File: src/rtl/cordic_seq_ctrl.sv
// -----------------------------------------------------------------------------
// cordic_seq_ctrl
// Sequencer for the shared single-stage iterative CORDIC rotator.
//
// Takes one IEEE-754 single-precision angle (radians) per transaction. The angle
// is converted to signed fixed point INTS.FRACS and loaded into the datapath.
// The datapath is then stepped through ITER micro-rotations. Its result is
// captured and held on a valid/ready output until the consumer takes it.
//
// Ports
//   clk         in   1        clock, rising edge
//   rst         in   1        synchronous reset, active-high
//   in_valid    in   1        angle request valid
//   in_angle    in   32       IEEE-754 single angle
//   in_ready    out  1        controller can accept an angle (IDLE only)
//   dp_load     out  1        load datapath with dp_z0 and initial x/y
//   dp_z0       out  WIDTH    two's-complement fixed-point angle
//   dp_en       out  1        perform one micro-rotation this cycle
//   dp_iter     out  CW       current micro-rotation index
//   dp_result   in   WIDTH+3  datapath result, valid the cycle after last dp_en
//   out_valid   out  1        result valid
//   out_result  out  WIDTH+3  captured result
//   out_err     out  1        input angle was out of range (saturated)
//   out_ready   in   1        consumer accepts result
//
// States
//   state | meaning
//   IDLE  | waiting for an angle, in_ready high
//   CONV  | present converted angle, pulse dp_load
//   RUN   | ITER cycles of dp_en, dp_iter = count
//   CAPT  | datapath result settles, captured at end of cycle
//   DONE  | out_valid held until out_ready
// -----------------------------------------------------------------------------
module cordic_seq_ctrl #(
  parameter int INTS  = 1,
  parameter int FRACS = 21,
  parameter int ITER  = 16,
  parameter int WIDTH = INTS + FRACS + 1,
  parameter int CW    = $clog2(ITER)
) (
  input  logic             clk,
  input  logic             rst,
  input  logic             in_valid,
  input  logic [31:0]      in_angle,
  output logic             in_ready,
  output logic             dp_load,
  output logic [WIDTH-1:0] dp_z0,
  output logic             dp_en,
  output logic [CW-1:0]    dp_iter,
  input  logic [WIDTH+2:0] dp_result,
  output logic             out_valid,
  output logic [WIDTH+2:0] out_result,
  output logic             out_err,
  input  logic             out_ready
);

  localparam int MW = INTS + FRACS;
  localparam logic [MW-1:0] MAG_MAX = '1;

  typedef enum logic [2:0] {
    IDLE = 3'd0,
    CONV = 3'd1,
    RUN  = 3'd2,
    CAPT = 3'd3,
    DONE = 3'd4
  } stateT;

  stateT state;
  stateT stateNext;

  logic [31:0]      angleReg;
  logic [CW-1:0]    count;
  logic [WIDTH-1:0] z0Reg;
  logic             errPend;
  logic [WIDTH+2:0] resultReg;
  logic             errReg;
  logic             inReadyReg;

  logic             accept;
  logic             lastIter;

  // float -> fixed conversion
  logic [7:0]       rawExp;
  logic [23:0]      mant;
  int               expVal;
  int               shiftAmt;
  logic [MW-1:0]    convMag;
  logic [WIDTH-1:0] convZ0;
  logic             convErr;

  assign accept   = (state == IDLE) && in_valid && inReadyReg;
  assign lastIter = (count == CW'(ITER - 1));

  assign rawExp = angleReg[30:23];
  assign mant   = {1'b1, angleReg[22:0]};

  always_comb begin
    convMag  = '0;
    convErr  = 1'b0;
    expVal   = int'(rawExp) - 127;
    // bit position of the mantissa LSB relative to the fixed-point LSB
    shiftAmt = expVal + FRACS - 23;
    if (rawExp == 8'd0) begin
      convMag = '0;
    end else if ((rawExp == 8'hFF) || (expVal >= INTS)) begin
      convMag = MAG_MAX;
      convErr = 1'b1;
    end else if (expVal < -FRACS) begin
      convMag = '0;
    end else if (shiftAmt >= 0) begin
      convMag = MW'(mant) << shiftAmt;
    end else begin
      // right shift truncates toward zero on the magnitude
      convMag = MW'(mant >> (-shiftAmt));
    end
    convZ0 = angleReg[31] ? -WIDTH'({1'b0, convMag}) : WIDTH'({1'b0, convMag});
  end

  always_ff @(posedge clk) begin
    if (rst) begin
      state <= IDLE;
    end else begin
      state <= stateNext;
    end
  end

  always_comb begin
    stateNext = state;
    dp_load   = 1'b0;
    dp_en     = 1'b0;
    dp_iter   = '0;
    out_valid = 1'b0;
    dp_z0     = z0Reg;
    case (state)
      IDLE: begin
        if (accept) stateNext = CONV;
      end
      CONV: begin
        dp_load   = 1'b1;
        dp_z0     = convZ0;
        stateNext = RUN;
      end
      RUN: begin
        dp_en   = 1'b1;
        dp_iter = count;
        if (lastIter) stateNext = CAPT;
      end
      CAPT: begin
        stateNext = DONE;
      end
      DONE: begin
        out_valid = 1'b1;
        if (out_ready) stateNext = IDLE;
      end
      default: begin
        stateNext = IDLE;
      end
    endcase
  end

  // in_ready is registered so it reads 0 in the cycle right after reset,
  // then follows "next state is IDLE".
  always_ff @(posedge clk) begin
    if (rst) begin
      angleReg   <= '0;
      count      <= '0;
      z0Reg      <= '0;
      errPend    <= 1'b0;
      resultReg  <= '0;
      errReg     <= 1'b0;
      inReadyReg <= 1'b0;
    end else begin
      inReadyReg <= (stateNext == IDLE);
      if (accept) angleReg <= in_angle;
      if (state == CONV) begin
        z0Reg   <= convZ0;
        errPend <= convErr;
      end
      if (state == RUN) begin
        count <= lastIter ? '0 : count + CW'(1);
      end else begin
        count <= '0;
      end
      if (state == CAPT) begin
        resultReg <= dp_result;
        errReg    <= errPend;
      end
    end
  end

  assign in_ready   = inReadyReg;
  assign out_result = resultReg;
  assign out_err    = errReg;

endmodule

File: config.mk
export PLATFORM = ihp-sg13g2
export DESIGN_NAME = cordic_seq_ctrl
export DESIGN_NICKNAME = d
export VERILOG_FILES = /design/src/rtl/cordic_seq_ctrl.sv
export SDC_FILE = /design/constraint.sdc
export NUM_CORES = 1
export LEC_CHECK = 0
export BUFFER_PORTS_ARGS = -buffer_cell sg13g2_buf_4
export CORE_UTILIZATION = 50
export CTS_CLUSTER_DIAMETER = 100
export CTS_CLUSTER_SIZE = 6
export DETAILED_ROUTE_END_ITERATION = 8
export GPL_ROUTABILITY_DRIVEN = 0
export PLACE_DENSITY = 0.75
export SLEW_MARGIN = 20
export SYNTH_ARGS = -nofsm -noshare
export SYNTH_HDL_FRONTEND = slang
export SYNTH_SLANG_ARGS = --single-unit
File: constraint.sdc
create_clock -name clk -period 2.01 [get_ports clk]
set_input_delay 0 -clock clk [delete_from_list [all_inputs] [get_ports clk]]
set_output_delay 0 -clock clk [all_outputs]
set_load 0.05 [all_outputs]
File: ihp-sg13g2_excerpts/config.mk
# From ihp-sg13g2/config.mk (excerpt)
# The design's config.mk overrides what is set with ?=.
export DONT_USE_CELLS += \
sg13g2_lgcp_1 \
sg13g2_sighold \
sg13g2_slgcp_1 \
sg13g2_dfrbp_2
export CORE_MARGIN ?= 17.5
export PLACE_DENSITY ?= 0.65
export MIN_ROUTING_LAYER    ?= Metal2
export MAX_ROUTING_LAYER    ?= Metal5
File: ihp-sg13g2_excerpts/tech.lef
# From ihp-sg13g2/lef/sg13g2_tech.lef (excerpt)
LAYER Metal1
  TYPE ROUTING ;
  DIRECTION HORIZONTAL ;
  PITCH 0.42 ;
  WIDTH 0.16 ;
END Metal1
LAYER Metal2
  TYPE ROUTING ;
  DIRECTION VERTICAL ;
  PITCH 0.48 ;
  WIDTH 0.20 ;
END Metal2
LAYER Metal3
  TYPE ROUTING ;
  DIRECTION HORIZONTAL ;
  PITCH 0.42 ;
  WIDTH 0.20 ;
END Metal3
LAYER Metal4
  TYPE ROUTING ;
  DIRECTION VERTICAL ;
  PITCH 0.48 ;
  WIDTH 0.20 ;
END Metal4
LAYER Metal5
  TYPE ROUTING ;
  DIRECTION HORIZONTAL ;
  PITCH 0.42 ;
  WIDTH 0.20 ;
END Metal5
# From ihp-sg13g2/lef/sg13g2_stdcell.lef (excerpt)
SITE CoreSite
  CLASS CORE ;
  SIZE 0.48 BY 3.78 ;
END CoreSite
File: ihp-sg13g2_excerpts/setRC.tcl
# From ihp-sg13g2/setRC.tcl (excerpt)
# kohm/um and pF/um, for estimates until the routed wires are extracted.
set_layer_rc -layer Metal2 -resistance 2.53519E-03 -capacitance 1.69121E-04
set_layer_rc -layer Metal3 -resistance 1.54329E-03 -capacitance 1.82832E-04
set_layer_rc -layer Metal4 -resistance 6.31424E-04 -capacitance 1.66454E-04
set_layer_rc -layer Metal5 -resistance 6.84051E-04 -capacitance 8.57431E-05
set_wire_rc -signal -resistance 2.07259E-03 -capacitance 1.73072E-04
set_wire_rc -clock -resistance 2.48603E-03 -capacitance 1.44812E-04
File: ihp-sg13g2_excerpts/cells.lib
/* Excerpt of the cell library that the flow read, with its values unchanged. Cells: for some kinds
   of gate, the type with the most instances after synthesis of run 1. Some cells of the worst setup
   path after synthesis of run 1 are included. Some of that path's arcs have their delay table, with
   only the index points near the path's slews and loads. Of an arc's conditions, only those that
   set its delay on the path are kept. Everything else is left out. */
/* ihp-sg13g2/lib/sg13g2_stdcell_typ_1p20V_25C.lib */
library (sg13g2_stdcell_typ_1p20V_25C) {
  delay_model : table_lookup;
  capacitive_load_unit (1,pf);
  leakage_power_unit : "1pW";
  time_unit : "1ns";
  voltage_unit : "1V";
  input_threshold_pct_fall : 50;
  input_threshold_pct_rise : 50;
  nom_temperature : 25;
  nom_voltage : 1.2;
  output_threshold_pct_fall : 50;
  output_threshold_pct_rise : 50;
  slew_lower_threshold_pct_fall : 20;
  slew_lower_threshold_pct_rise : 20;
  slew_upper_threshold_pct_fall : 80;
  slew_upper_threshold_pct_rise : 80;
  operating_conditions (sg13g2_stdcell_typ_1p20V_25C) {
    process : 1;
    temperature : 25;
    voltage : 1.2;
  }
  lu_table_template (TIMING_DELAY_7x7ds1) {
    variable_1 : input_net_transition;
    variable_2 : total_output_net_capacitance;
  }
  cell (sg13g2_a21oi_1) {
    area : 9.072;
    cell_leakage_power : 114.477;
    pin (Y) {
      direction : "output";
      function : "!((A1*A2)+B1)";
    }
    pin (A1) {
      direction : "input";
      capacitance : 0.00301392;
      rise_capacitance : 0.00298592;
      fall_capacitance : 0.00304192;
    }
    pin (A2) {
      direction : "input";
      capacitance : 0.00304949;
      rise_capacitance : 0.00309582;
      fall_capacitance : 0.00300316;
    }
    pin (B1) {
      direction : "input";
      capacitance : 0.00287829;
      rise_capacitance : 0.0029488;
      fall_capacitance : 0.00280779;
    }
  }
  cell (sg13g2_a221oi_1) {
    area : 14.5152;
    pin (Y) {
      direction : "output";
      function : "!((A1*A2)+(B1*B2)+C1)";
      timing () {
        related_pin : "B2";
        timing_sense : negative_unate;
        timing_type : combinational;
        when : "(A1 * !A2 * B1 * !C1)";
        cell_rise (TIMING_DELAY_7x7ds1) {
          index_1 ("0.0186, 0.0966");
          index_2 ("0.001, 0.0234, 0.039, 0.0648, 0.108");
          values ( \
            "0.107336, 0.3069, 0.444153, 0.670791, 1.05023", \
            "0.136267, 0.33759, 0.475176, 0.70241, 1.08132" \
          );
        }
      }
    }
    pin (A1) {
      direction : "input";
      capacitance : 0.00296655;
      rise_capacitance : 0.00294125;
      fall_capacitance : 0.00299185;
    }
    pin (A2) {
      direction : "input";
      capacitance : 0.00300247;
      rise_capacitance : 0.00305076;
      fall_capacitance : 0.00295419;
    }
    pin (B1) {
      direction : "input";
      capacitance : 0.00292453;
      rise_capacitance : 0.00291621;
      fall_capacitance : 0.00293285;
    }
    pin (B2) {
      direction : "input";
      capacitance : 0.00302059;
      rise_capacitance : 0.00308525;
      fall_capacitance : 0.00295594;
    }
    pin (C1) {
      direction : "input";
      capacitance : 0.0028559;
      rise_capacitance : 0.00293337;
      fall_capacitance : 0.00277843;
    }
  }
  cell (sg13g2_buf_1) {
    area : 7.2576;
    cell_leakage_power : 110.317;
    pin (X) {
      direction : "output";
      function : "A";
    }
    pin (A) {
      direction : "input";
      capacitance : 0.00226339;
      rise_capacitance : 0.00229273;
      fall_capacitance : 0.00223405;
    }
  }
  cell (sg13g2_buf_4) {
    area : 14.5152;
    pin (X) {
      direction : "output";
      function : "A";
      timing () {
        related_pin : "A";
        timing_sense : positive_unate;
        timing_type : combinational;
        cell_fall (TIMING_DELAY_7x7ds1) {
          index_1 ("0.0186, 0.0966");
          index_2 ("0.001, 0.0936");
          values ( \
            "0.0624446, 0.126646", \
            "0.0998451, 0.165055" \
          );
        }
      }
    }
    pin (A) {
      direction : "input";
      capacitance : 0.00370215;
      rise_capacitance : 0.0038592;
      fall_capacitance : 0.00354511;
    }
  }
  cell (sg13g2_dfrbpq_1) {
    area : 48.9888;
    cell_leakage_power : 510.516;
    pin (Q) {
      direction : "output";
      function : "IQ";
    }
    pin (CLK) {
      direction : "input";
      capacitance : 0.00276968;
      rise_capacitance : 0.00296935;
      fall_capacitance : 0.00253673;
    }
    pin (D) {
      direction : "input";
      capacitance : 0.00141962;
      rise_capacitance : 0.00140953;
      fall_capacitance : 0.00142972;
    }
    pin (RESET_B) {
      direction : "input";
      capacitance : 0.00508666;
      rise_capacitance : 0.00509659;
      fall_capacitance : 0.00507838;
    }
    ff (IQ,IQN) {
      clear : "RESET_B'";
      clocked_on : "CLK";
      next_state : "D";
    }
  }
  cell (sg13g2_mux2_1) {
    area : 18.144;
    cell_leakage_power : 246.339;
    pin (X) {
      direction : "output";
      function : "(!S*A0)+(S*A1)";
    }
    pin (A0) {
      direction : "input";
      capacitance : 0.00278055;
      rise_capacitance : 0.00282301;
      fall_capacitance : 0.00273808;
    }
    pin (A1) {
      direction : "input";
      capacitance : 0.00288461;
      rise_capacitance : 0.0029269;
      fall_capacitance : 0.00284232;
    }
    pin (S) {
      direction : "input";
      capacitance : 0.00505031;
      rise_capacitance : 0.00509659;
      fall_capacitance : 0.00500403;
    }
  }
  cell (sg13g2_nand2_1) {
    area : 7.2576;
    cell_leakage_power : 81.2456;
    pin (Y) {
      direction : "output";
      function : "!(A*B)";
    }
    pin (A) {
      direction : "input";
      capacitance : 0.00288593;
      rise_capacitance : 0.00292764;
      fall_capacitance : 0.00284422;
    }
    pin (B) {
      direction : "input";
      capacitance : 0.00297812;
      rise_capacitance : 0.00309603;
      fall_capacitance : 0.0028602;
    }
  }
  cell (sg13g2_nor2b_1) {
    area : 9.072;
    pin (Y) {
      direction : "output";
      function : "!(A+!B_N)";
      timing () {
        related_pin : "B_N";
        timing_sense : positive_unate;
        timing_type : combinational;
        cell_rise (TIMING_DELAY_7x7ds1) {
          index_1 ("0.6408, 1.263, 2.5074");
          index_2 ("0.001, 0.0234");
          values ( \
            "0.199678, 0.335331", \
            "0.257633, 0.399417", \
            "0.33249, 0.488753" \
          );
        }
      }
    }
    pin (A) {
      direction : "input";
      capacitance : 0.00292348;
      rise_capacitance : 0.00299738;
      fall_capacitance : 0.00284958;
    }
    pin (B_N) {
      direction : "input";
      capacitance : 0.00226593;
      rise_capacitance : 0.00229613;
      fall_capacitance : 0.00223574;
    }
  }
  cell (sg13g2_o21ai_1) {
    area : 9.072;
    pin (Y) {
      direction : "output";
      function : "!((A1+A2)*B1)";
      timing () {
        related_pin : "A2";
        timing_sense : negative_unate;
        timing_type : combinational;
        cell_fall (TIMING_DELAY_7x7ds1) {
          index_1 ("0.0966, 0.174");
          index_2 ("0.001, 0.0234, 0.039");
          values ( \
            "0.0625656, 0.168741, 0.233757", \
            "0.0752713, 0.197652, 0.26575" \
          );
        }
      }
    }
    pin (A1) {
      direction : "input";
      capacitance : 0.00337155;
      rise_capacitance : 0.00346418;
      fall_capacitance : 0.00327892;
    }
    pin (A2) {
      direction : "input";
      capacitance : 0.0033406;
      rise_capacitance : 0.00352754;
      fall_capacitance : 0.00315366;
    }
    pin (B1) {
      direction : "input";
      capacitance : 0.00320963;
      rise_capacitance : 0.00329962;
      fall_capacitance : 0.00311964;
    }
  }
  cell (sg13g2_or3_1) {
    area : 12.7008;
    pin (X) {
      direction : "output";
      function : "(A+B+C)";
      timing () {
        related_pin : "C";
        timing_sense : positive_unate;
        timing_type : combinational;
        cell_fall (TIMING_DELAY_7x7ds1) {
          index_1 ("0.0186, 0.0966");
          index_2 ("0.001, 0.0234, 0.039");
          values ( \
            "0.11264, 0.18736, 0.225768", \
            "0.141305, 0.216676, 0.254781" \
          );
        }
      }
    }
    pin (A) {
      direction : "input";
      capacitance : 0.00259423;
      rise_capacitance : 0.00260481;
      fall_capacitance : 0.00258366;
    }
    pin (B) {
      direction : "input";
      capacitance : 0.00252763;
      rise_capacitance : 0.00256438;
      fall_capacitance : 0.00249088;
    }
    pin (C) {
      direction : "input";
      capacitance : 0.00240308;
      rise_capacitance : 0.00249939;
      fall_capacitance : 0.00230678;
    }
  }
}
* The excerpt's cells in the synthesized netlist of run 1
Instances and area:
- nand2_1 | count 186, area 1349.9 µm²
- a21oi_1 | count 108, area 979.8 µm²
- dfrbpq_1 | count 91, area 4458.0 µm²
- buf_1 | count 69, area 500.8 µm²
- mux2_1 | count 53, area 961.6 µm²
- o21ai_1 | count 49, area 444.5 µm²
- nor2b_1 | count 26, area 235.9 µm²
- a221oi_1 | count 17, area 246.8 µm²
- or3_1 | count 10, area 127.0 µm²
- buf_4 | count 7, area 101.6 µm²
- other types (24) | count 278, area 3175.9 µm²
- all cells | count 894, area 12581.8 µm²

* Cell delays on the worst setup path before layout of run 1
No wires, ideal clock.
Start of the path: path type register to register, clock arrival at the launching flip-flop 0.0000 ns
Arc by arc:
- dfrbpq_1 | pins CLK to Q, transitions rise to rise, input slew 0.0000 ns, fanout 1, output load 0.0039 pF, cell delay 0.1557 ns, arrival at the output 0.1557 ns
- buf_4 | pins A to X, transitions rise to rise, input slew 0.0281 ns, fanout 5, output load 0.0152 pF, cell delay 0.0876 ns, arrival at the output 0.2432 ns
- buf_4 | pins A to X, transitions rise to rise, input slew 0.0330 ns, fanout 10, output load 0.0435 pF, cell delay 0.1134 ns, arrival at the output 0.3566 ns
- mux2_1 | pins S to X, transitions rise to fall, input slew 0.0599 ns, fanout 1, output load 0.0032 pF, cell delay 0.1626 ns, arrival at the output 0.5192 ns
- o21ai_1 | pins A2 to Y, transitions fall to rise, input slew 0.0372 ns, fanout 2, output load 0.0071 pF, cell delay 0.1086 ns, arrival at the output 0.6278 ns
- o21ai_1 | pins A2 to Y, transitions rise to fall, input slew 0.1083 ns, fanout 3, output load 0.0088 pF, cell delay 0.1024 ns, arrival at the output 0.7302 ns
- a221oi_1 | pins B2 to Y, transitions fall to rise, input slew 0.0811 ns, fanout 1, output load 0.0027 pF, cell delay 0.1454 ns, arrival at the output 0.8756 ns
- buf_2 | pins A to X, transitions rise to rise, input slew 0.1058 ns, fanout 5, output load 0.0143 pF, cell delay 0.1171 ns, arrival at the output 0.9928 ns
- nand4_1 | pins D to Y, transitions rise to fall, input slew 0.0440 ns, fanout 1, output load 0.0026 pF, cell delay 0.1039 ns, arrival at the output 1.0967 ns
- buf_2 | pins A to X, transitions fall to fall, input slew 0.0798 ns, fanout 5, output load 0.0144 pF, cell delay 0.1077 ns, arrival at the output 1.2044 ns
- or4_1 | pins B to X, transitions fall to fall, input slew 0.0368 ns, fanout 2, output load 0.0080 pF, cell delay 0.2145 ns, arrival at the output 1.4189 ns
- or3_1 | pins C to X, transitions fall to fall, input slew 0.0579 ns, fanout 1, output load 0.0036 pF, cell delay 0.1356 ns, arrival at the output 1.5545 ns
- buf_4 | pins A to X, transitions fall to fall, input slew 0.0362 ns, fanout 6, output load 0.0172 pF, cell delay 0.0821 ns, arrival at the output 1.6367 ns
- a221oi_1 | pins B2 to Y, transitions fall to rise, input slew 0.0287 ns, fanout 2, output load 0.0523 pF, cell delay 0.5650 ns, arrival at the output 2.2017 ns
- nor2b_1 | pins B_N to Y, transitions rise to rise, input slew 0.7062 ns, fanout 1, output load 0.0014 pF, cell delay 0.2083 ns, arrival at the output 2.4100 ns
End of the path: arrival time 2.4100 ns, data required time 1.8856 ns, path slack -0.5244 ns

==> impl_metrics.csv, run 1 <==
group,metric,value,unit
global_route,grt_pass1_wl,51.5,mm
layout,nets,1428,
timing,slew_headroom,84.4,%
power_and_ir_drop,intPower,4340,µW
global_route,grt_pass1_vias,7930,
synthesis,ys_ff_latch,91,
routing,wl,33.9,mm
setup_path,endpoint_kind,"primary output",
layout,syn2layout_area_growth,50.9,%
setup_path,r2r-start,"angleReg[23]$_SDFFE_PP0P_",
timing,worst_slack,-517,ps
setup_path,cp.required,2010,ps
global_route,track_usage,11.7,%
floorplanning,dieArea,37500,µm²
power_and_ir_drop,clkPwrFrac,32.3,%
synthesis,ys_types,34,
synthesis,yosys.area_share.simple,26.6,%
floorplanning,fp.dieH,194,µm
hold_path,whs_path_depth,4,
timing,hold_viol_final,0,
synthesis,netlist.area_leader.share,35.4,%
setup_path,path_class,"register to primary output",
power_and_ir_drop,power,5470,µW
timing,whs,38.4,ps
clock_tree,clk_latency,300,ps
timing,rsz0062_at_grt,"yes",
floorplanning,start_util,51.4,%
timing,fmax,396,MHz
synthesis,synth_area_leaders,"dfrbpq_1 (35%), nand2_1 (11%), a21oi_1 (7.8%)",
synthesis,synth_comb_area_leader,"simple AND/OR/NAND/NOR gates",
power_and_ir_drop,total_leakage_power,0.515,µW
global_route,grt_start_max_net_pins,17,
synthesis,synth_warnings,1,
clock_tree,cts_max_level,4,
global_route,antenna_found_initial,0,
timing,fin_skew,11.0,ps
setup_path,reg2reg_to,"z0Reg[16]$_SDFF_PP0_",
routing,first_iter_violations,562,
synthesis,synth-xor-area-share,0.923,%
floorplanning,core_area,24500,µm²
clock_tree,clkSinkCount,91,
routing,wl_per_cell,24.8,µm
clock_tree,clock_path_buffers,2,
power_and_ir_drop,powerDensity,288,nW/µm²
layout,drive_gt1_share,18.2,%
power_and_ir_drop,p_seq_share,46.6,%
floorplanning,die_x,194,µm
power_and_ir_drop,vdd_drop_max,14.9,mV
synthesis,synth_compound_area_share,16.7,%
routing,first_pass_iters,5,
timing,finalCritPeriodShare,126,%
clock_tree,tritoncts,"done",
hold_path,worstHoldStart,"rst",
flow_run,maxCapViolCount,0,
timing,slew_violations,0,
setup_path,start_kind,"register",
setup_path,r2r_cells,16,
routing,viasPerCell,5.97,
clock_tree,cts_buffers,17,
synthesis,synth_mux_area_share,12.8,%
hold_path,hold_class,"primary input to register",
clock_tree,cts_root_buf,"buf_8",
timing,post-route-min-period,2530,ps
setup_path,cp.arrival,2530,ps
timing,setup_viol,40,
layout,n_antenna_cell,0,
status,failed_checks,"fanout limit, setup timing",
place,post-dp-hpwl,24.6,mm
synthesis,synth-seq-area-share,35.4,%
routing,num_vias,8168,
hold_path,holdPathEnd,"z0Reg[13]$_SDFF_PP0_",
timing,tightest_slew,390,ps
place,portBuffers,119,
synthesis,syn_inst,894,
power_and_ir_drop,p_sw_share,20.6,%
clock_tree,clk_pin_slew_worst_paths,30,ps
synthesis,yosysTopAreaCell,"dfrbpq_1",
floorplanning,row_count,41,
setup_path,rrSetupSlack,-410,ps
power_and_ir_drop,switchingPower,1130,µW
status,status,"finished with violations",
floorplanning,pin_count,120,
synthesis,synthFlopType,"dfrbpq_1",
synthesis,synth_area,12600,µm²
routing,ant_nets,0,
timing,drv_fanout,1,
routing,route.detailed.drc,0,
global_route,grt_overflow,0,
power_and_ir_drop,p_comb_share,21.1,%
setup_path,crit_path_max_fanout,6,
synthesis,syn_area_per_cell,14.1,µm²
floorplanning,tap-cell-count,0,
## area by class of cell
cell class / count / area (µm²)
Clock inverter: 5 / 27.2
Multi-Input combinational cell: 686 / 7350
Fill cell: 1030 / 5490
Timing Repair Buffer: 463 / 5650
Tie cell: 91 / 660
Inverter: 16 / 88.9
Sequential cell: 91 / 4470
Clock buffer: 17 / 749
## sequential cells by signal, summed over array words and instances (netlist names)
register	flops
angleReg	32
count	4
errPend	1
in_ready	1
out_err	1
out_result	26
state	3
z0Reg	23
## kinds of logic after synthesis
logic type      Yosys count
buf+inv                 116
mux                      70
compound gates          212
other cells               1
xor+xnor                  8
flops                    91
simple gates            396
## critical path, cell delays in order, from the launching register on
cell and delay [ps]:
dfrbpq_2 200, buf_8 90, buf_1 80, mux2_1 160, a22oi_1 130, nand2_2 120
a221oi_1 250, nand4_1 200, or4_1 270, or3_1 200, buf_8 110, buf_16 70
or4_1 200, nand3_1 60, buf_8 100
## synth_stat cells, types with 16 or more instances
master / n
nand2_1: 186
nor2b_1: 26
a22oi_1: 29
buf_1: 69
a221oi_1: 17
dfrbpq_1: 91
nand3_1: 33
nor2_1: 42
inv_1: 16
a21oi_1: 108
mux2_1: 53
and2_1: 19
nor3_1: 23
buf_2: 22
mux4_1: 17
o21ai_1: 49
## metal layers
metal	global-route usage, %	up-vias	wire, µm
Metal4	0.534	4	2180
Metal5	0	-	36
Metal1	-	4058	-
Metal3	17.1	375	13400
Metal2	30.8	3731	18300
## worst max path at each step
stage                                         start                   end  slack, ps  depth (start not counted)
after detailed placement  angleReg[25]$_SDFFE_PP0P_  z0Reg[20]$_SDFF_PP0_       -110                         12
after global placement    angleReg[25]$_SDFFE_PP0P_  z0Reg[19]$_SDFF_PP0_        -40                         12
after global routing      angleReg[23]$_SDFFE_PP0P_             dp_z0[20]       -630                         13
final                     angleReg[23]$_SDFFE_PP0P_             dp_z0[17]       -520                         14
after floorplan           angleReg[25]$_SDFFE_PP0P_  z0Reg[20]$_SDFF_PP0_       -440                         15
after CTS                 angleReg[25]$_SDFFE_PP0P_             dp_z0[20]       -360                         13
## power groups by stage
stage / registers, µW / logic (µW) / clock network [µW]
floorplan: 2550 / 566 / 0
global placement: 2570 / 817 / 0
detailed placement: 2570 / 829 / 0
CTS: 2550 / 1020 / 1800
global route: 2550 / 1230 / 1860
finish: 2550 / 1160 / 1760
## stage by stage
stage	std cells	util [%]	setup TNS, ps	instance area, µm²	setup slack, ps
after floorplan	984	-	-1380	13300	-436
after global placement	1208	64.9	-216	15900	-44.2
after detailed placement	1208	64.9	-1180	15900	-107
after CTS	1338	75.5	-6110	18500	-362
after global routing	1369	77.6	-16480	19000	-628
final	1369	77.6	-11720	19000	-517
## layout by cell type (no fill, tap or decap), types with 33 or more instances in the layout
cell type        n
dfrbpq_1        87
buf_4          109
buf_8           40
nand2_1        173
buf_1          217
dlygate4sd3_1   59
o21ai_1         49
mux2_1          51
nand3_1         33
a21oi_1        103
nor2_1          40
tiehi           91
## what timing repair did
item                                   CTS  global route
setup buffers                           51            38
setup endpoints to repair               36            42
hold buffers                            59             0
gates resized for setup                 68            46
pin swaps                               30            33
endpoints found under the hold margin   60             0
(Power assumes the default switching activity.)
==> run 2, diff against run 1 <==
--- a/config.mk
+++ b/config.mk
@@ -5,7 +5,7 @@
 export SDC_FILE = /design/constraint.sdc
 export NUM_CORES = 1
 export LEC_CHECK = 0
-export BUFFER_PORTS_ARGS = -buffer_cell sg13g2_buf_4
+export BUFFER_PORTS_ARGS = -buffer_cell sg13g2_buf_2
 export CORE_UTILIZATION = 50
 export CTS_CLUSTER_DIAMETER = 100
 export CTS_CLUSTER_SIZE = 6
==> run 2 against run 1 <==
  * The run still ends with fanout limit, setup timing unresolved
  * Register-to-register slack improved by 150 ps
  * Utilization shrank 3.2 points
  * Clock-buffer cell count unchanged
  * Via count down 0.26%
  * Critical path depth did not move
  * First-iteration DRC count fell by 3.9%
  * Worst hold slack got worse by 1.7 ps
  * Critical path type unchanged
==> impl_metrics.csv, run 2 (same netlist as run 1, synthesis figures left out) <==
group,metric,value,unit
routing,wl_per_cell,23.7,µm
layout,syn2layout_area_growth,44.7,%
setup_path,crit_chain,"buf_8, or3_1, nand3_1, buf_1, nand2_2, buf_2, nand3_1, nand4_1, or3_1, or3_2, buf_1, a221oi_1, buf_2, buf_8",
power_and_ir_drop,switchingPower,1110,µW
floorplanning,row_count,41,
layout,largest_reg_flops,32,
global_route,grt_overflow,0,
floorplanning,pin_count,120,
setup_path,rrSetupSlack,-260,ps
setup_path,worstSetupEndpoint,"dp_z0[19]",
layout,fillers,1133,
place,portBuffers,119,
routing,metal4WireLength,2.07,mm
power_and_ir_drop,vdd_drop_max,12.2,mV
setup_path,r2r_cells,15,
setup_path,endpoint_kind,"primary output",
global_route,gr-usage-metal2,30.2,%
status,failed_checks,"fanout limit, setup timing",
timing,whs,36.7,ps
routing,route.detailed.drc,0,
setup_path,start_kind,"register",
clock_tree,clk_pin_slew_worst_paths,30,ps
setup_path,reg2reg_to,"z0Reg[20]$_SDFF_PP0_",
clock_tree,clock_path_buffers,2,
timing,post-route-min-period,2430,ps
floorplanning,tap-cell-count,0,
place,dpl-instance-area,15400,µm²
layout,design_area,18200,µm²
clock_tree,clkSinkCount,91,
power_and_ir_drop,intPower,4220,µW
timing,finalCritPeriodShare,121,%
setup_path,crit_path_top_delay_cell,"or3_2",
global_route,antenna_found_initial,0,
power_and_ir_drop,power,5330,µW
setup_path,r2r-start,"angleReg[24]$_SDFFE_PP0P_",
flow_run,maxCapViolCount,0,
setup_path,path_class,"register to primary output",
layout,nets,1439,
global_route,grt_start_max_net_pins,17,
setup_path,max_stage_delay,230,ps
setup_path,crit_path_max_fanout,5,
global_route,use_metal4,0.427,%
routing,dr_wl_metal3,13.2,mm
clock_tree,clk_latency,310,ps
power_and_ir_drop,p_seq_share,47.8,%
global_route,grt_pass1_vias,8018,
routing,ant_nets,0,
status,status,"finished with violations",
global_route,grt.busiest_layer,"Metal2",
floorplanning,core_area,24500,µm²
setup_path,cp.required,2010,ps
place,place_ws,-102,ps
timing,slew_violations,0,
layout,final_common_cell,"buf_1",
timing,drv_fanout,1,
routing,first_pass_iters,5,
clock_tree,cts_buffers,17,
clock_tree,cts_root_buf,"buf_8",
timing,rsz0062_at_grt,"yes",
hold_path,hold_class,"primary input to register",
global_route,track_usage,11.6,%
timing,tightest_slew,370,ps
setup_path,path_delay_family,"simple AND/OR/NAND/NOR gates",
layout,drive_gt1_share,17.8,%
timing,fin_skew,19.3,ps
floorplanning,dieArea,37500,µm²
layout,n_antenna_cell,0,
layout,largest_register,"angleReg",
clock_tree,tritoncts,"done",
setup_path,startpoint,"angleReg[24]$_SDFFE_PP0P_",
timing,worst_slack,-422,ps
floorplanning,start_util,51.4,%
timing,fmax,411,MHz
setup_path,path_buf_inv,6,
power_and_ir_drop,p_sw_share,20.9,%
power_and_ir_drop,p_comb_share,18.7,%
clock_tree,cts_max_level,4,
layout,layout_common_cells,"buf_1 (228), nand2_1 (174), buf_2 (141)",
power_and_ir_drop,total_leakage_power,0.530,µW
timing,setup_viol,41,
place,post-dp-hpwl,24.1,mm
global_route,grtUsagemetal3,17.0,%
global_route,grt_pass1_wl,50.9,mm
power_and_ir_drop,powerDensity,293,nW/µm²
setup_path,crit_cells,14,
timing,hold_viol_final,0,
timing,slew_headroom,85.2,%
routing,drt-metal2-wl,17.5,mm
routing,wl,32.8,mm
floorplanning,die_x,194,µm
routing,first_iter_violations,540,
setup_path,cp.arrival,2430,ps
floorplanning,fp.dieH,194,µm
power_and_ir_drop,clkPwrFrac,33.5,%
routing,num_vias,8147,
routing,viasPerCell,5.90,
run 2: power by group through the flow:
stage	Sequential [µW]	Clock (µW)	Combinational, µW
global route	2550	1890	1070
global placement	2570	0	783
CTS	2550	1820	933
finish	2550	1790	997
floorplan	2550	0	566
detailed placement	2570	0	794
run 2: tightest hold or removal path: cells and delay by family:
kind,cells,cell delay [ps]
AND/OR/NAND/NOR,3,200
buffers and inverters,1,100
run 2: routing by layer:
layer   part of all wire, %  vias to the layer above
Metal1                    -                     4084
Metal2                   53                     3722
Metal3                   40                      337
Metal4                  6.3                        4
Metal5                0.012                        -
run 2: per-stage QoR:
step	instances	utilization, %	setup TNS (ps)
after floorplan	984	-	-1380
after global placement	1230	62.8	-821
after detailed placement	1230	62.8	-2110
after CTS	1376	73.4	-5630
after global routing	1380	74.4	-12810
final	1380	74.4	-9050
run 2: worst min-delay path by stage:
stage | startpoint | end | cells past startpoint
floorplan | in_angle[0] | angleReg[0]$_SDFFE_PP0P_ | 2
global placement | dp_result[13] | out_result[13]$_SDFFE_PP0P_ | 3
detailed placement | in_angle[29] | angleReg[29]$_SDFFE_PP0P_ | 3
CTS | rst | z0Reg[5]$_SDFF_PP0_ | 4
global route | rst | z0Reg[5]$_SDFF_PP0_ | 4
finish | rst | z0Reg[5]$_SDFF_PP0_ | 4
run 2: area by class of cell:
cell class	instances	area [µm²]	area share, %
clock buffers	17	749	4.12
clock inverters	5	27.2	0.150
inverters	16	88.9	0.488
multi-input cells	686	7330	40.3
flip-flops and latches	91	4460	24.5
tie cells	91	660	3.63
repair buffers	474	4880	26.8
run 2: what timing repair did:
action | CTS | global route
pin swaps | 18 | 31
setup buffers | 66 | 31
endpoints found under the setup margin | 38 | 44
hold buffers | 60 | 0
endpoints found under the hold margin | 61 | 0
resized for setup | 67 | 44
==> run 3, diff against run 2 <==
--- a/config.mk
+++ b/config.mk
@@ -5,13 +5,13 @@
 export SDC_FILE = /design/constraint.sdc
 export NUM_CORES = 1
 export LEC_CHECK = 0
-export BUFFER_PORTS_ARGS = -buffer_cell sg13g2_buf_2
+export ABC_AREA = 1
+export BUFFER_PORTS_ARGS = -buffer_cell sg13g2_buf_4
 export CORE_UTILIZATION = 50
-export CTS_CLUSTER_DIAMETER = 100
 export CTS_CLUSTER_SIZE = 6
 export DETAILED_ROUTE_END_ITERATION = 8
 export GPL_ROUTABILITY_DRIVEN = 0
-export PLACE_DENSITY = 0.75
+export PLACE_DENSITY = 0.76
 export SLEW_MARGIN = 20
 export SYNTH_ARGS = -nofsm -noshare
 export SYNTH_HDL_FRONTEND = slang
==> run 3 against run 2 <==
  * The run still ends with fanout limit, setup timing unresolved
  * Non-clock buffer count rose by 35
  * Via count fell by 6.6%
  * Wire length fell by 5.5%
  * Sequential share of layout area rose by 0.76 points
  * Total power rose by 17%
  * First-iteration DRC count fell by 11%
  * Utilization rose by 9.6 points
  * Die area fell by 12%
  * Combinational power rose by 87%
  * Clock skew fell by 8.3 ps
  * Critical endpoint is now dp_z0[16]
  * Highest routed layer unchanged
==> impl_metrics.csv, run 3 <==
group,metric,value,unit
setup_path,rrSetupSlack,-1220,ps
floorplanning,dieArea,33100,µm²
routing,wl_per_cell,22.2,µm
setup_path,cp.required,2010,ps
power_and_ir_drop,clkPwrFrac,28.7,%
routing,route.detailed.drc,0,
place,post-dp-hpwl,20.0,mm
clock_tree,cts_root_buf,"buf_8",
global_route,grt_pass1_vias,7545,
setup_path,path_buf_inv,12,
floorplanning,die_x,182,µm
global_route,grtUsagemetal3,16.9,%
flow_run,maxCapViolCount,0,
setup_path,crit_path_top_delay_cell,"dfrbpq_2",
routing,ant_nets,0,
timing,worst_slack,-1310,ps
power_and_ir_drop,total_leakage_power,0.388,µW
global_route,grt_start_max_net_pins,17,
timing,fmax,302,MHz
global_route,track_usage,12.7,%
global_route,grt_pass1_wl,49.3,mm
place,dpl-instance-area,14800,µm²
setup_path,cp.arrival,3320,ps
floorplanning,row_count,38,
timing,slew_headroom,89.5,%
power_and_ir_drop,vdd_drop_max,11.0,mV
synthesis,synth_area_leaders,"dfrbpq_1 (41%), o21ai_1 (9.2%), nand2_1 (7.9%)",
timing,finalCritPeriodShare,165,%
routing,viasPerCell,5.46,
clock_tree,tritoncts,"done",
layout,regArea,4460,µm²
power_and_ir_drop,switchingPower,1620,µW
layout,fillers,770,
power_and_ir_drop,intPower,4620,µW
floorplanning,start_util,51.4,%
timing,post-route-min-period,3320,ps
power_and_ir_drop,powerDensity,353,nW/µm²
timing,tightest_slew,263,ps
routing,wl,30.9,mm
synthesis,synthFlopType,"dfrbpq_1",
floorplanning,tap-cell-count,0,
status,failed_checks,"fanout limit, setup timing",
power_and_ir_drop,p_sw_share,26.0,%
timing,slew_violations,0,
status,status,"finished with violations",
synthesis,synth_most_common_cell,"nand2_1",
timing,rsz0062_at_grt,"yes",
global_route,use_metal4,1.34,%
synthesis,ys_ff_latch,91,
clock_tree,clkSinkCount,91,
layout,n_antenna_cell,0,
floorplanning,fp.dieH,182,µm
setup_path,start_kind,"register",
routing,drt-metal2-wl,16.6,mm
synthesis,synth_area,10800,µm²
synthesis,synth_commonest_cells,"nand2_1 (118), o21ai_1 (110), inv_1 (106)",
hold_path,worstHoldStart,"in_valid",
setup_path,r2r_cells,34,
layout,largest_register,"angleReg",
clock_tree,clk_pin_slew_worst_paths,30,ps
synthesis,ys_types,32,
timing,drv_fanout,1,
global_route,grt.busiest_layer,"Metal2",
global_route,gr-usage-metal2,34.7,%
place,portBuffers,119,
synthesis,syn_area_per_cell,13.2,µm²
setup_path,reg2reg_to,"z0Reg[16]$_SDFF_PP0_",
timing,hold_viol_final,0,
clock_tree,clk_latency,300,ps
timing,setup_viol,44,
floorplanning,pin_count,120,
setup_path,path_delay_family,"simple AND/OR/NAND/NOR gates",
setup_path,cp_common_cell,"buf_1",
power_and_ir_drop,power,6230,µW
power_and_ir_drop,p_comb_share,29.8,%
clock_tree,cts_buffers,17,
routing,metal4WireLength,2.83,mm
timing,fin_skew,11.0,ps
global_route,grt_overflow,0,
routing,first_pass_iters,5,
routing,first_iter_violations,481,
layout,syn2layout_area_growth,63.3,%
setup_path,path_class,"register to primary output",
layout,multi_input_area,5520,µm²
power_and_ir_drop,p_seq_share,41.6,%
hold_path,whs_path_depth,5,
clock_tree,clock_path_buffers,2,
layout,drive_gt1_share,21.3,%
synthesis,netlist.area_leader.share,41.2,%
synthesis,syn_inst,820,
layout,layout_common_cells,"buf_1 (293), o21ai_1 (110), buf_4 (101)",
routing,num_vias,7607,
layout,nets,1452,
synthesis,synth_warnings,1,
setup_path,max_stage_delay,200,ps
setup_path,crit_path_max_fanout,7,
global_route,antenna_found_initial,0,
hold_path,holdPathEnd,"state[0]$_SDFF_PP0_",
synthesis,yosysTopAreaCell,"dfrbpq_1",
setup_path,endpoint_kind,"primary output",
routing,dr_wl_metal3,11.5,mm
layout,design_area,17700,µm²
setup_path,r2r-start,"angleReg[25]$_SDFFE_PP0P_",
layout,largest_reg_flops,32,
hold_path,hold_class,"primary input to register",
clock_tree,cts_max_level,4,
synthesis,synth-seq-area-share,41.2,%
floorplanning,core_area,21000,µm²
layout,final_common_cell,"buf_1",
-- run 3: worst register-to-register path: cells and delay by family (launching register included) --
kind,cells,stage delay (ps)
AND/OR/NAND/NOR,19,1610
AO/OA/AOI/OAI,2,170
flip-flops,1,200
XOR/XNOR,1,130
buffers and inverters,12,1010
-- run 3: worst max path at each step --
| stage | from | to | cells past startpoint |
|---|---|---|---|
| 6_report | angleReg[25]$_SDFFE_PP0P_ | dp_z0[16] | 33 |
| 5_1_grt | angleReg[24]$_SDFFE_PP0P_ | dp_z0[18] | 32 |
| 4_1_cts | angleReg[24]$_SDFFE_PP0P_ | dp_z0[18] | 31 |
| 3_5_place_dp | angleReg[25]$_SDFFE_PP0P_ | z0Reg[19]$_SDFF_PP0_ | 28 |
| 3_3_place_gp | angleReg[25]$_SDFFE_PP0P_ | z0Reg[20]$_SDFF_PP0_ | 30 |
| 2_1_floorplan | angleReg[24]$_SDFFE_PP0P_ | z0Reg[10]$_SDFF_PP0_ | 26 |
-- run 3: layout make-up --
class / instances / share of cell area [%]
Clock buffer: 17 / 4.24
Timing Repair Buffer: 509 / 31.6
Multi-Input combinational cell: 570 / 31.2
Clock inverter: 5 / 0.154
Sequential cell: 91 / 25.3
Tie cell: 91 / 3.74
Inverter: 110 / 3.73
-- run 3: timing repair --
| item | 4_1_cts | 5_1_grt |
|---|---|---|
| endpoints found under the setup margin | 44 | 45 |
| gates resized for setup | 80 | 31 |
| setup buffers | 95 | 24 |
| pin swaps | 32 | 43 |
| endpoints found under the hold margin | 62 | 1 |
| hold buffers | 59 | 1 |
-- run 3: layer usage --
layer	vias to the layer above	part of all wire [%]
Metal5	-	0.17
Metal4	7	9.1
Metal3	439	37
Metal2	3360	53
Metal1	3801	-
-- run 3: per-stage QoR --
stage                     worst slack, ps  std cells  hold WS (ps)  TNS [ps]  util [%]
after global placement               -854       1248           205    -28690      70.4
final                               -1310       1393          50.6    -43790      84.0
after detailed placement            -1000       1248           208    -33960      70.4
after CTS                           -1150       1402          9.43    -38490      83.5
after floorplan                      -950        910           140    -20800         -
after global routing                -1580       1393          43.5    -53660      84.0
-- run 3: kinds of logic (layout without fill, tap and decap cells) --
group                     count (synthesis)  after routing  synth area share (%)
other                                     1             91                0.0671
DFF                                      91             91                  41.2
AOI/OAI and AO/OA                       221            221                  19.2
xor gates and xnor gates                 22             22                  2.95
muxes                                    12             12                  2.01
and+or+nand+nor                         315            315                  24.3
buffers and inverters                   158            641                  10.2
-- run 3: power groups by stage --
stage / clock network [µW] / logic (µW) / registers [µW]
after detailed placement: 0 / 1410 / 2610
after global routing: 1880 / 2020 / 2590
after CTS: 1800 / 1760 / 2590
after floorplan: 0 / 863 / 2610
final: 1790 / 1860 / 2590
after global placement: 0 / 1380 / 2610
